[config.mk]
export PLATFORM = ihp-sg13g2
export DESIGN_NAME = glyph_row_sequencer
export DESIGN_NICKNAME = d
export VERILOG_FILES = /design/src/rtl/glyph_row_sequencer.sv
export SDC_FILE = /design/constraint.sdc
export NUM_CORES = 1
export LEC_CHECK = 0
export ABC_AREA = 1
export BUFFER_PORTS_ARGS = -buffer_cell sg13g2_buf_2
export CAP_MARGIN = 20
export CORE_UTILIZATION = 58
export CTS_BUF_LIST = sg13g2_buf_16
export CTS_CLUSTER_DIAMETER = 150
export DETAILED_ROUTE_END_ITERATION = 8
export GPL_TIMING_DRIVEN = 0
export PLACE_DENSITY = 0.91
export SLEW_MARGIN = 20
export SYNTH_ARGS = -nofsm -noshare
export SYNTH_HDL_FRONTEND = slang
export SYNTH_SLANG_ARGS = --single-unit
export TNS_END_PERCENT = 1
[constraint.sdc]
create_clock -name clk -period 2 [get_ports clk]
set_clock_uncertainty 0.05 [all_clocks]
set_input_delay 0.6 -clock clk [delete_from_list [all_inputs] [get_ports clk]]
set_output_delay 0.6 -clock clk [all_outputs]
set_load 0.02 [all_outputs]
[src/rtl/glyph_row_sequencer.sv]
// Purpose : walks a latched ASCII string row-major through a shared 6x6 glyph ROM,
//           emitting one 6-pixel row slice per character per glyph row.
// Latency : zero added latency; glyph_char/out_bits follow the registered row/col in the same cycle.
// Backpr. : valid/ready on both sides; out_ready=0 freezes indices and outputs, req_ready only in IDLE.
//
// Ports
//   clk, rst         single clock, synchronous active-high reset
//   req_valid/ready  render request handshake; req_len chars of req_chars (char 0 in [7:0])
//   glyph_char       ROM address (0 while idle); glyph_bitmap is the ROM's 6 rows of 6 bits
//   out_valid/ready  slice handshake; out_bits (bit 0 = leftmost pixel), out_row, out_col, out_last
//   done             one-cycle pulse after the final slice (or after a zero-length request)
//   stall_cnt        only with GLYPH_SEQ_STALL_CNT_EN: saturating count of stalled slice cycles
//
// Configuration: define GLYPH_SEQ_STALL_CNT_EN to add the stall_cnt port and counter.

module glyph_row_sequencer #(
  parameter  int MAX_CHARS = 8,
  localparam int LEN_W     = $clog2(MAX_CHARS + 1),
  localparam int COL_W     = (MAX_CHARS > 1) ? $clog2(MAX_CHARS) : 1
) (
  input  logic                   clk,
  input  logic                   rst,
  input  logic                   req_valid,
  output logic                   req_ready,
  input  logic [LEN_W-1:0]       req_len,
  input  logic [8*MAX_CHARS-1:0] req_chars,
  output logic [7:0]             glyph_char,
  input  logic [5:0][5:0]        glyph_bitmap,
  output logic                   out_valid,
  input  logic                   out_ready,
  output logic [5:0]             out_bits,
  output logic [2:0]             out_row,
  output logic [COL_W-1:0]       out_col,
  output logic                   out_last,
  output logic                   done
`ifdef GLYPH_SEQ_STALL_CNT_EN
  ,
  output logic [15:0]            stall_cnt
`endif
);

  typedef enum logic {
    S_IDLE = 1'b0,
    S_SCAN = 1'b1
  } state_t;

  localparam logic [2:0] LAST_ROW = 3'd5;

  state_t                       r_state;
  logic [MAX_CHARS-1:0][7:0]    r_chars;
  logic [LEN_W-1:0]             r_len;
  logic [2:0]                   r_row;
  logic [COL_W-1:0]             r_col;
  logic                         r_done;

  logic                         w_scan;
  logic                         w_accept;
  logic                         w_fire;
  logic [LEN_W-1:0]             w_len_clamped;
  logic [LEN_W:0]               w_col_plus1;
  logic                         w_col_last;
  logic                         w_row_last;

  assign w_scan = (r_state == S_SCAN);

  // Gating req_ready with rst keeps a request presented during reset from
  // looking accepted on the interface while the state machine ignores it.
  assign req_ready = (r_state == S_IDLE) && !rst;
  assign w_accept  = req_valid && req_ready;
  assign w_fire    = w_scan && out_ready;

  assign w_len_clamped = (req_len > LEN_W'(MAX_CHARS)) ? LEN_W'(MAX_CHARS) : req_len;

  // Compare col+1 against len in a width one bit wider than len so the test
  // cannot wrap, whatever MAX_CHARS is.
  assign w_col_plus1 = {{(LEN_W + 1 - COL_W){1'b0}}, r_col} + {{LEN_W{1'b0}}, 1'b1};
  assign w_col_last  = (w_col_plus1 == {1'b0, r_len});
  assign w_row_last  = (r_row == LAST_ROW);

  // Slice outputs are decoded straight from the registered indices so the
  // ROM lookup adds no cycle; everything is forced to zero while idle.
  assign out_valid  = w_scan;
  assign glyph_char = w_scan ? r_chars[r_col] : 8'h00;
  assign out_bits   = w_scan ? glyph_bitmap[r_row] : 6'h00;
  assign out_row    = w_scan ? r_row : 3'd0;
  assign out_col    = w_scan ? r_col : '0;
  assign out_last   = w_scan && w_row_last && w_col_last;
  assign done       = r_done;

  always_ff @(posedge clk) begin
    if (rst) begin
      r_state <= S_IDLE;
      r_chars <= '0;
      r_len   <= '0;
      r_row   <= 3'd0;
      r_col   <= '0;
      r_done  <= 1'b0;
    end else begin
      r_done <= 1'b0;
      case (r_state)
        S_IDLE: begin
          if (w_accept) begin
            r_chars <= req_chars;
            r_len   <= w_len_clamped;
            r_row   <= 3'd0;
            r_col   <= '0;
            // Empty request: nothing to scan, completion is signalled at once.
            if (w_len_clamped == '0) begin
              r_done <= 1'b1;
            end else begin
              r_state <= S_SCAN;
            end
          end
        end
        S_SCAN: begin
          if (w_fire) begin
            if (w_col_last) begin
              r_col <= '0;
              if (w_row_last) begin
                // Final slice taken: req_ready can only rise next cycle.
                r_state <= S_IDLE;
                r_row   <= 3'd0;
                r_done  <= 1'b1;
              end else begin
                r_row <= r_row + 3'd1;
              end
            end else begin
              r_col <= r_col + 1'b1;
            end
          end
        end
        default: begin
          r_state <= S_IDLE;
        end
      endcase
    end
  end

`ifdef GLYPH_SEQ_STALL_CNT_EN
  logic [15:0] r_stall_cnt;

  always_ff @(posedge clk) begin
    if (rst) begin
      r_stall_cnt <= 16'h0000;
    end else if (w_accept) begin
      r_stall_cnt <= 16'h0000;
    end else if (out_valid && !out_ready && (r_stall_cnt != 16'hFFFF)) begin
      r_stall_cnt <= r_stall_cnt + 16'h0001;
    end
  end

  assign stall_cnt = r_stall_cnt;
`endif

endmodule
=== Word-level counts from Yosys, hierarchy flattened ===
Index checks and enable logic that the tools add are counted.

* Output and inout port bits: 24
* ROM bits: 0
* Latch bits: 0
* Register bits after elaboration: 76
* Memory bits (writable): 0
* Memories kept: 0

* Bitwise operators: 1
* Equality and inequality tests: 5
* Shift operators: 0
* Multiply operators: 0
* Add/subtract/negate cells: 3
* Reductions and logical operators: 10
* Order comparisons: 3
* Divide/modulo/power cells: 0
* Multiplexer cells: 29

{| class="wikitable"
|+ Operators by type and width
! operator !! number
|-
| binary-select mux 8 bit (select 3 bit) || 1
|-
| two-way mux 3 bit || 8
|-
| binary-select mux 6 bit (select 3 bit) || 1
|-
| two-way mux 8 bit || 2
|-
| two-way mux 6 bit || 2
|-
| one-hot mux 3 bit (2 select lines) || 2
|-
| two-way mux 1 bit || 10
|-
| less-than comparator 3 x 4 -> 1 bit, second input constant || 2
|-
| adder 3 x 1 -> 3 bit, second input constant || 2
|-
| logical AND 1 bit || 5
|-
| adder 3 x 1 -> 4 bit, second input constant || 1
|-
| equality test 4 bit || 1
|-
| greater-than comparator 4 bit, second input constant || 1
|-
| logical NOT 4 bit || 1
|-
| two-way mux 4 bit || 1
|-
| inequality test 2 x 1 -> 1 bit, second input constant || 2
|-
| one-hot mux 1 bit (2 select lines) || 2
|-
| AND reduction 2 bit || 2
|-
| equality test 3 bit, second input constant || 1
|-
| AND reduction 3 bit || 1
|-
| inequality test 2 bit, second input constant || 1
|-
| logical NOT 1 bit || 1
|-
| inverter 1 bit || 1
|}

=== Longest topological paths before layout ===
Gate-level depths: netlist of the first run.

* Depth in word-level cells: 6
* Gate-level depth with buffers: 12
* Depth with buffers taken out: 11

=== Worst setup path before layout of the first run ===
Ideal clock, no wire load.

* Path kind: reg2out
* Start: reg r_col[0]
* End: out glyph_char[2]
* Slack: 386 ps
* Buffers on the path: 3
* Required time: 1350 ps
* Arrival: 964 ps
* Stages on the path, launching flop included: 7
* Cells stage by stage: dfrbpq_1 -> buf_8 -> buf_4 -> nor2_2 -> buf_2 -> a221oi_1 -> a221oi_1

* Word-level cells in the longest chain between the ends: 3

{| class="wikitable"
|+ RTL lines
! element !! RTL line !! RTL
|-
| start, declared || 53 || <nowiki>logic [COL_W-1:0] r_col;</nowiki>
|-
| start signal, assigned || 128 || <nowiki>r_col <= r_col + 1'b1;</nowiki>
|-
| binary-select mux 8 bit (select 3 bit) || 83 || <nowiki>assign glyph_char = w_scan ? r_chars[r_col] : 8'h00;</nowiki>
|-
| two-way mux 8 bit (not written as such) || 83 ||
|-
| two-way mux 8 bit || 83 ||
|-
| end, declared || 27 || <nowiki>output logic [7:0] glyph_char,</nowiki>
|}

No other way between the ends. The select of a mux whose other input is x is not followed.

=== Worst setup path in the final report of the first run ===
* Start: reg r_col[1]
* End: out glyph_char[5]

Same word-level chain as after synthesis.

==> results of run 1 <==
cell usage in the layout, fill, tap and decap left out, drive strengths merged, types with 2 or more instances in the layout:
| cell | count |
|---|---|
| a21o | 6 |
| a21oi | 24 |
| a221oi | 6 |
| a22oi | 19 |
| and3 | 2 |
| buf | 226 |
| dfrbpq | 76 |
| inv | 88 |
| nand2 | 32 |
| nand2b | 48 |
| nand3 | 97 |
| nor2 | 18 |
| nor2b | 9 |
| o21ai | 73 |
| or2 | 4 |
| tiehi | 76 |
| xnor2 | 2 |
Yosys cell counts (all sizes together):
cell type	instances	area share (%)
o21ai	73	8.5
buf	37	5.4
nor2b	9	1.1
dfrbpq	76	48
a21o	6	0.97
tiehi	1	0.093
nand4	1	0.14
xor2	1	0.19
xnor2	2	0.37
nand2	32	3.3
nand3	97	11
nand2b	48	5.6
or2	4	0.46
and3	2	0.32
nor4	1	0.14
a221oi	6	1.1
inv	84	6.0
nor2	18	1.8
a21oi	24	2.9
a22oi	19	2.6
flip-flops by register name, summed over array words and instances (netlist names):
signal     flops
done           1
r_row          3
r_chars       64
r_len          4
r_col          3
out_valid      1
metal layers:
| metal | track usage [%] | vias up | routed length (microns) |
|---|---|---|---|
| Metal3 | 18.0 | 519 | 9000 |
| Metal5 | 0 | - | 154 |
| Metal4 | 1.97 | 23 | 3790 |
| Metal2 | 36.6 | 2397 | 12300 |
| Metal1 | - | 2319 | - |
cell type report:
| cell class | instances | area (sq um) |
|---|---|---|
| buffer | 37 | 517 |
| clock buffer | 17 | 771 |
| clock inverter | 4 | 21.8 |
| fill | 435 | 2190 |
| inverter | 84 | 481 |
| multi-input combinational | 343 | 3220 |
| sequential | 76 | 3720 |
| tie | 76 | 552 |
| timing repair buffer | 172 | 1640 |
worst reg2reg max path: cells and delay by family (launching register included):
| family | cells | stage delay (ps) |
|---|---|---|
| AOI/OAI and AO/OA | 1 | 100 |
| DFF | 1 | 230 |
| buffers and inverters | 6 | 910 |
| and+or+nand+nor | 3 | 230 |
timing repair:
action                     CTS  global route
setup endpoints to repair    7             9
gates cloned                 0             0
setup buffers                2             8
resized for setup           20            21
pin swaps                    5             9
through the flow:
stage | TNS (ps) | total power, mW | worst slack, ps | hold WS [ps]
3_3_place_gp | 0 | 2.67 | 138 | 230
3_5_place_dp | -681 | 2.71 | -171 | 234
4_1_cts | -25.2 | 4.48 | -25.2 | 242
2_1_floorplan | 0 | 2.51 | 386 | 220
5_1_grt | -1480 | 4.69 | -192 | 258
6_report | -58.7 | 4.58 | -36.3 | 252
cell families after synthesis:
kind of cell	after synthesis
compound gates	128
simple gates	212
flops	76
other cells	1
xor+xnor	3
buf+inv	121
power breakdown:
group          switching, mW  internal, mW  total, mW
clock network          0.549          1.23       1.78
logic                  0.320         0.241      0.561
registers             0.0506          2.19       2.24
how the worst min path moves through the flow:
| stage | start | endpoint | slack (ps) | depth (start not counted) |
|---|---|---|---|---|
| final | r_chars[38] | r_chars[38] | 250 | 2 |
| after global routing | r_chars[56] | r_chars[56] | 260 | 2 |
| after CTS | r_chars[5] | r_chars[5] | 240 | 2 |
| after detailed placement | r_chars[5] | r_chars[5] | 230 | 2 |
| after global placement | r_chars[6] | r_chars[6] | 230 | 2 |
| after floorplan | r_chars[0] | r_chars[0] | 220 | 2 |
==> reports/qor.json, run 1 <==
{
  "status": "finished with violations",
  "violations": "max-fanout violations, negative setup slack",
  "cp_num_cells": 8,
  "critical_path_buffers_and_inverters": 5,
  "place_congestion": 0.542,
  "worst_skew_pair.late_latency_ps": 230,
  "timing.critical_path.to": "glyph_char[5]",
  "critical_setup_path_class": "register to output port",
  "r2r_end": "r_chars[24]",
  "grt_start_max_net_pins": 17,
  "fin_area_sq_um": 10900,
  "hold_fix_buffers_at_cts": 0,
  "i_o_pin_cnt": 132,
  "synth-seq-area-share_pct": 47.6,
  "netlist_instances": 541,
  "slowest_delay_ps": 220,
  "setup-violations-final": 2,
  "post_synth_instance_area_sq_um": 7830,
  "yosys-mux-area-fraction_pct": 0,
  "crit_path_cell_trace": "buf_8 > nand2_2 > inv_4 > buf_2 > buf_4 > a221oi_1 > a221oi_1 > buf_2",
  "cellLeakagePower_nw": 245,
  "floorplan.tapcells": 0,
  "first_global_vias": 4831,
  "timing.max_cap.violations": 0,
  "cts-root-buf": "buf_16",
  "drc_errors": 0,
  "htree_levels": 4,
  "nNetsFinal": 915,
  "setup_repair_after_global_routing_missed_its_margin": "true",
  "antenna-diode-count": 0,
  "worst_setup_hold_path_clk_slew_ps": 30,
  "routed_via_density": 6.50,
  "tritoncts": "built",
  "final.period_utilization_pct": 102,
  "gr-total-overflow": 0,
  "worstMarginPinSlew_ps": 307,
  "core_area_sq_um": 13100,
  "grt_antenna_before_repair": 0,
  "worst_path_max_delay_cell": "a221oi_1",
  "dieArea_sq_um": 22900,
  "chipHeight_microns": 151,
  "vdd.ir_drop.worst_uv": 7460,
  "dp.cells": 778,
  "post_synth_xor_area_fraction_pct": 0.556,
  "cp-end-kind": "output port",
  "slew_headroom_pct": 87.7,
  "dp_hpwl_microns": 16500,
  "initial_utilization_pct": 59.7,
  "max_fanout_violation_count": 1,
  "drt_first_iter_violations": 610,
  "route.detailed.wl_per_inst_microns": 31.2,
  "placement_rows": 30,
  "final_antenna_net_count": 0,
  "cts_buffer_count": 17,
  "grtUsageTotal_pct": 13.6,
  "synth.distinct_cells": 31,
  "layout.cells.non_filler": 809,
  "worstPathMaxFanout": 8,
  "core_occupancy_in_the_finished_layout_pct": 83.3,
  "post_synth.cell_area_avg_sq_um": 14.5,
  "post_layout_worst_setup_margin_ps": -36.3,
  "finalMaxSlewViolations": 0,
  "period_minus_slack_ps": 2040,
  "grt_pass1_wl_microns": 33900,
  "timing.reg2reg.worst_path_depth": 10,
  "number_of_port_buffers": 130,
  "synth_comb_area_leader": "simple AND/OR/NAND/NOR gates",
  "totalWireLength_microns": 25200,
  "cts_num_sinks": 76,
  "synth-warning-count": 1,
  "total_iterations_of_the_first_detailed_routing_run": 5,
  "die_w_microns": 151,
  "layout-area-overhead-vs-synth_pct": 39.6,
  "yosys_register_bits": 76,
  "clk_path_buf_depth": 2,
  "worst_setup_sp": "r_col[1]",
  "report.final.hold_viol_count": 0,
  "detailroute.via_count": 5258,
  "timing.critical_path.required_ps": 1350,
  "power_per_cell_area_nw_per_um2": 420,
  "placement.cell_area_sq_um": 9780,
  "achievable-frequency_ghz": 0.491,
  "worst_hold_path_type": "register to register",
  "critical_path.startpoint_type": "register",
  "top_family_by_delay_on_critical_path": "buffers and inverters",
  "synth_compound_gate_area_share_pct": 16.1,
  "arrival_ps": 1390,
  "post_synthesis_simple_gate_area_fraction_pct": 24.2,
  "worstReg2RegStart": "out_valid",
  "setup.reg_to_reg.worst_slack_ps": 320,
  "drive_gt1_share_pct": 25.8
}
Power figures use the tool's default switching activity.
==> run 2, diff against run 1 <==
- BUFFER_PORTS_ARGS: -buffer_cell sg13g2_buf_2 -> default
- CORE_UTILIZATION: 58 -> 45
- DONT_BUFFER_PORTS: default -> 1
- PLACE_DENSITY: 0.91 -> 0.65
==> run 2 against run 1 <==
- the flow finishes with violations (max-fanout violations)
- setup slack better by 40 ps
- sequential power about the same
- die area is 22% higher
- sequential cell count did not move
- critical path depth is 1 lower
- largest cell class unchanged
- largest power group unchanged
==> reports/qor.json, run 2 (same netlist as run 1, synthesis figures left out) <==
{
  "metal4_usage_pct": 0,
  "arrival_ps": 1350,
  "routed_via_density": 5.94,
  "placement_rows": 34,
  "register_area_sq_um": 3720,
  "wl_metal3_microns": 8190,
  "holdPathEnd": "r_chars[47]",
  "route.detailed.wl_per_inst_microns": 27.9,
  "dp.cells": 648,
  "worst_hold_path_type": "register to register",
  "setup.reg_to_reg.worst_slack_ps": 330,
  "status": "finished with violations",
  "final_common_cell": "nand3_1",
  "dp_hpwl_microns": 15200,
  "largest_reg_flops": 64,
  "worst_skew_pair.late_latency_ps": 210,
  "floorplan.tapcells": 0,
  "groute.layer.metal2.usage_pct": 24.1,
  "worstHoldStart": "r_chars[47]",
  "top_regs": "r_chars (64), r_len (4)",
  "chipHeight_microns": 167,
  "r2r_end": "r_chars[17]",
  "finalMaxSlewViolations": 0,
  "worstPathMaxFanout": 5,
  "globalRoutemetal3Util_pct": 14.3,
  "drive_gt1_share_pct": 11.4,
  "grt_start_max_net_pins": 17,
  "layout.cells.non_filler": 677,
  "i_o_pin_cnt": 132,
  "power_per_cell_area_nw_per_um2": 456,
  "cts_num_sinks": 76,
  "worst_setup_sp": "r_col[0]",
  "layout_common_cells": "97 x nand3_1, 81 x inv_1, 76 x tiehi",
  "cts_buffer_count": 17,
  "clk_path_buf_depth": 2,
  "period_minus_slack_ps": 2000,
  "initial_utilization_pct": 46.3,
  "cellLeakagePower_nw": 506,
  "total_iterations_of_the_first_detailed_routing_run": 4,
  "vdd.ir_drop.worst_uv": 35900,
  "setup_repair_after_global_routing_missed_its_margin": "true",
  "top_family_by_delay_on_critical_path": "compound AO/OA/AOI/OAI gates",
  "antenna-diode-count": 0,
  "die_w_microns": 167,
  "slowest_delay_ps": 420,
  "critical_setup_path_class": "register to output port",
  "crit_path_cell_trace": "buf_8 > buf_16 > nor2_2 > buf_2 > buf_8 > a221oi_1 > a221oi_1",
  "worst_setup_hold_path_clk_slew_ps": 30,
  "report.final.hold_viol_count": 0,
  "timing.max_cap.violations": 0,
  "grtUsageTotal_pct": 9.29,
  "final.period_utilization_pct": 99.8,
  "setup-violations-final": 0,
  "top_register": "r_chars",
  "grt_antenna_before_repair": 0,
  "multiInputGateArea_sq_um": 3210,
  "drc_errors": 0,
  "critical_path.startpoint_type": "register",
  "whs_path_cells": 2,
  "htree_levels": 4,
  "detailroute.wirelength.metal4_microns": 615,
  "num-fill-cells": 976,
  "worst_path_max_delay_cell": "a221oi_1",
  "timing.critical_path.required_ps": 1350,
  "post_layout_worst_setup_margin_ps": 3.77,
  "violations": "max-fanout violations",
  "layout-area-overhead-vs-synth_pct": 22.8,
  "cts-root-buf": "buf_16",
  "worstReg2RegStart": "out_valid",
  "final_antenna_net_count": 0,
  "finalPower_mw": 4.38,
  "place_congestion": 0.529,
  "number_of_port_buffers": 0,
  "tritoncts": "built",
  "timing.reg2reg.worst_path_depth": 9,
  "grt_pass1_wl_microns": 28700,
  "drt_first_iter_violations": 243,
  "grt-busiest-layer": "Metal2",
  "worstMarginPinSlew_ps": 450,
  "dieArea_sq_um": 27900,
  "gr-total-overflow": 0,
  "achievable-frequency_ghz": 0.501,
  "nNetsFinal": 783,
  "cp-end-kind": "output port",
  "max_fanout_violation_count": 1,
  "first_global_vias": 4139,
  "preCtsSetupSlack_ps": -287,
  "critical_path_buffers_and_inverters": 4,
  "core_area_sq_um": 16900,
  "detailroute.via_count": 4021,
  "totalWireLength_microns": 18900,
  "slew_headroom_pct": 82.1,
  "metal2_length_microns": 10100
}
[run 2: cell count changes in the layout (fill, tap and decap cells not counted), sizes merged]
cell	delta
buf	-132
[run 2: how the worst max path moves through the flow]
stage | to | cells after the start
finish | glyph_char[5] | 7
CTS | glyph_char[5] | 7
global route | glyph_char[5] | 7
global placement | glyph_char[5] | 6
detailed placement | glyph_char[5] | 8
floorplan | glyph_char[2] | 6
[run 2: worst reg2reg max path: stages (launching register included)]
cell and delay, ps:
dfrbpq_1 240, buf_8 120, nor2_1 190, nand2_1 100, buf_4 120, buf_2 90, buf_1 160, buf_2 140
buf_1 180, o21ai_1 130
[run 2: layer usage]
metal / vias to the layer above / part of all wire, %
Metal5: - / 0.037
Metal4: 2 / 3.3
Metal3: 120 / 43
Metal2: 1846 / 53
Metal1: 2053 / -
[run 2: power breakdown]
| part | internal, mW | total [mW] | switching, mW |
|---|---|---|---|
| Clock | 1.23 | 1.74 | 0.507 |
| Combinational | 0.163 | 0.407 | 0.244 |
| Sequential | 2.19 | 2.24 | 0.0443 |
[run 2: timing repair]
action                                  4_1_cts  5_1_grt
setup buffers                                 7        2
hold endpoints to repair                      0        0
gates resized for setup                      27        7
endpoints found under the setup margin        9        8
pin swaps                                     8        3
hold buffers                                  0        0
cloned                                        0        0
[run 2: final cells by class]
class	instances	share of cell area, %
plain buffers	36	4.62
clock buffers	17	8.02
clock inverters	4	0.227
inverters	84	5.00
multi-input cells	343	33.4
flip-flops and latches	76	38.8
tie cells	76	5.74
repair buffers	41	4.23
[run 2: stage by stage]
step	setup TNS (ps)	util, %	hold slack (ps)	area (sq um)
final	0	56.9	241	9610
after CTS	-16.1	56.4	242	9530
after floorplan	0	-	220	8370
after global routing	-204	56.9	256	9610
after detailed placement	-985	50.9	235	8600
after global placement	0	49.5	230	8370
==> run 3, diff against run 2 <==
- PLACE_DENSITY: 0.65 -> 0.67
- clock period: 2 -> 1.8 ns (I/O delays scaled with it)
==> run 3 against run 2 <==
- final cell count is 0.44% higher
- total power is 11% higher
- via count is 3.0% lower
- clock power is 10% higher
- sequential cell count stayed put
- critical endpoint unchanged
- the run ends with max-fanout violations, negative setup slack unresolved
- sequential power is 11% higher
==> reports/qor.json, run 3 (same netlist as run 1, synthesis figures left out) <==
{
  "layout-area-overhead-vs-synth_pct": 24.0,
  "worst_setup_hold_path_clk_slew_ps": 20,
  "routed_via_density": 5.73,
  "worst_hold_path_type": "register to register",
  "worst_path_max_delay_cell": "a221oi_1",
  "hold_ws_ps": 238,
  "hold_fix_buffers_at_cts": 0,
  "critical_path_buffers_and_inverters": 4,
  "power_per_cell_area_nw_per_um2": 503,
  "setup_repair_after_global_routing_missed_its_margin": "true",
  "chipHeight_microns": 167,
  "drt_first_iter_violations": 241,
  "num-fill-cells": 954,
  "worstMarginPinSlew_ps": 415,
  "wl_metal3_microns": 8000,
  "final.period_utilization_pct": 104,
  "dp_hpwl_microns": 15200,
  "initial_utilization_pct": 46.3,
  "whs_path_cells": 2,
  "cell_int_power_mw": 4.00,
  "setup-violations-final": 5,
  "r2r_end": "r_chars[53]",
  "violations": "max-fanout violations, negative setup slack",
  "timing.reg2reg.worst_path_depth": 9,
  "drc_errors": 0,
  "timing.max_cap.violations": 0,
  "total_iterations_of_the_first_detailed_routing_run": 4,
  "metal4_usage_pct": 0.0982,
  "switchingPower_mw": 0.882,
  "cp_num_cells": 7,
  "max_fanout_violation_count": 1,
  "grt_start_max_net_pins": 17,
  "grt_antenna_before_repair": 0,
  "die_w_microns": 167,
  "worstHoldStart": "r_chars[34]",
  "critical_path.startpoint_type": "register",
  "clock_power_share_pct": 39.5,
  "grtUsageTotal_pct": 9.42,
  "nNetsFinal": 786,
  "post_layout_worst_setup_margin_ps": -74.8,
  "worstPathMaxFanout": 7,
  "final_common_cell": "nand3_1",
  "antenna-diode-count": 0,
  "gr-total-overflow": 0,
  "worstReg2RegStart": "out_valid",
  "worst_skew_pair.late_latency_ps": 210,
  "cp-end-kind": "output port",
  "grt-busiest-layer": "Metal2",
  "timing.critical_path.required_ps": 1210,
  "finalMaxSlewViolations": 0,
  "groute.layer.metal2.usage_pct": 24.5,
  "holdPathEnd": "r_chars[34]",
  "number_of_port_buffers": 0,
  "switching_share_pct": 18.1,
  "status": "finished with violations",
  "report.final.hold_viol_count": 0,
  "htree_levels": 4,
  "seqPwrFrac_pct": 51.0,
  "dieArea_sq_um": 27900,
  "cellLeakagePower_nw": 502,
  "multiInputGateArea_sq_um": 3220,
  "grt_pass1_wl_microns": 29200,
  "place_congestion": 0.517,
  "core_area_sq_um": 16900,
  "i_o_pin_cnt": 132,
  "cts_buffer_count": 17,
  "metal2_length_microns": 10200,
  "part_of_the_total_power_dissipated_in_combinational_logic_pct": 9.6,
  "clk_path_buf_depth": 2,
  "arrival_ps": 1280,
  "cts_num_sinks": 76,
  "detailroute.via_count": 3899,
  "crit_path_cell_trace": "buf_8 > buf_16 > nor2_2 > buf_2 > buf_8 > a221oi_1 > a221oi_1",
  "placement_rows": 34,
  "top_register": "r_chars",
  "core_occupancy_in_the_finished_layout_pct": 57.4,
  "detailroute.wirelength.metal4_microns": 689,
  "period_minus_slack_ps": 1870,
  "totalWireLength_microns": 18900,
  "globalRoutemetal3Util_pct": 14.3,
  "layout.cells.non_filler": 680,
  "slowest_delay_ps": 380,
  "largest_reg_flops": 64,
  "layout_common_cells": "97 x nand3_1, 81 x inv_1, 76 x tiehi",
  "drive_gt1_share_pct": 12.2,
  "setup.reg_to_reg.worst_slack_ps": 190,
  "floorplan.tapcells": 0,
  "achievable-frequency_ghz": 0.533,
  "critical_setup_path_class": "register to output port",
  "first_global_vias": 4147,
  "route.detailed.wl_per_inst_microns": 27.8,
  "final_antenna_net_count": 0,
  "top_family_by_delay_on_critical_path": "compound AO/OA/AOI/OAI gates",
  "register_area_sq_um": 3730,
  "slew_headroom_pct": 83.4,
  "vdd.ir_drop.worst_uv": 16500,
  "cts-root-buf": "buf_16",
  "top_regs": "r_chars (64), r_len (4)",
  "tritoncts": "built",
  "dp.cells": 648
}
[run 3: changes by cell type in the layout (fill, tap and decap cells not counted), moves of 2 or more]
cell,previous run,this run
buf_1,45,47
or2_2,0,2
buf_2,17,14
buf_4,3,6
or2_1,4,2
[run 3: layer usage]
layer	share of wire [%]	up-vias
Metal1	-	2059
Metal2	54	1717
Metal3	42	123
Metal4	3.6	0
Metal5	0	-
[run 3: area by class of cell]
cell class / count / share of cell area (%)
Sequential cell: 76 / 38.4
Buffer: 37 / 5.20
Multi-Input combinational cell: 343 / 33.2
Inverter: 84 / 5.03
Clock inverter: 4 / 0.224
Timing Repair Buffer: 43 / 4.36
Tie cell: 76 / 5.68
Clock buffer: 17 / 7.95
[run 3: worst min-delay path, cell delays in order (launching register included)]
cell and delay, ps:
dfrbpq_1 170, nand3_1 40, o21ai_1 40
[run 3: worst max-delay path by stage]
stage / start / end / slack [ps]
final: r_col[0] / glyph_char[5] / -70
after floorplan: r_col[0] / glyph_char[2] / 250
after CTS: r_col[0] / glyph_char[5] / -160
after detailed placement: r_col[0] / glyph_char[5] / -410
after global placement: r_col[0] / glyph_char[5] / -70
after global routing: r_col[0] / glyph_char[5] / -150
[run 3: metrics by stage]
step                      area [sq um]  power (mW)  setup TNS [ps]  worst slack (ps)
final                             9710        4.88            -162             -74.8
after global routing              9710        5.03            -735              -152
after CTS                         9610        4.89            -634              -160
after detailed placement          8600        2.92           -5330              -406
after global placement            8370        2.89            -122             -67.0
after floorplan                   8370        2.79               0               246
[run 3: power by group through the flow]
| stage | Sequential [mW] | Combinational (mW) | Clock (mW) |
|---|---|---|---|
| detailed placement | 2.50 | 0.415 | 0 |
| global route | 2.50 | 0.522 | 2.01 |
| global placement | 2.50 | 0.387 | 0 |
| finish | 2.49 | 0.468 | 1.92 |
| floorplan | 2.48 | 0.312 | 0 |
| CTS | 2.49 | 0.448 | 1.95 |
[run 3: repair_timing]
action,CTS,global route
endpoints found under the setup margin,10,15
gates resized for setup,30,17
pin swaps,8,9
setup buffers,9,3
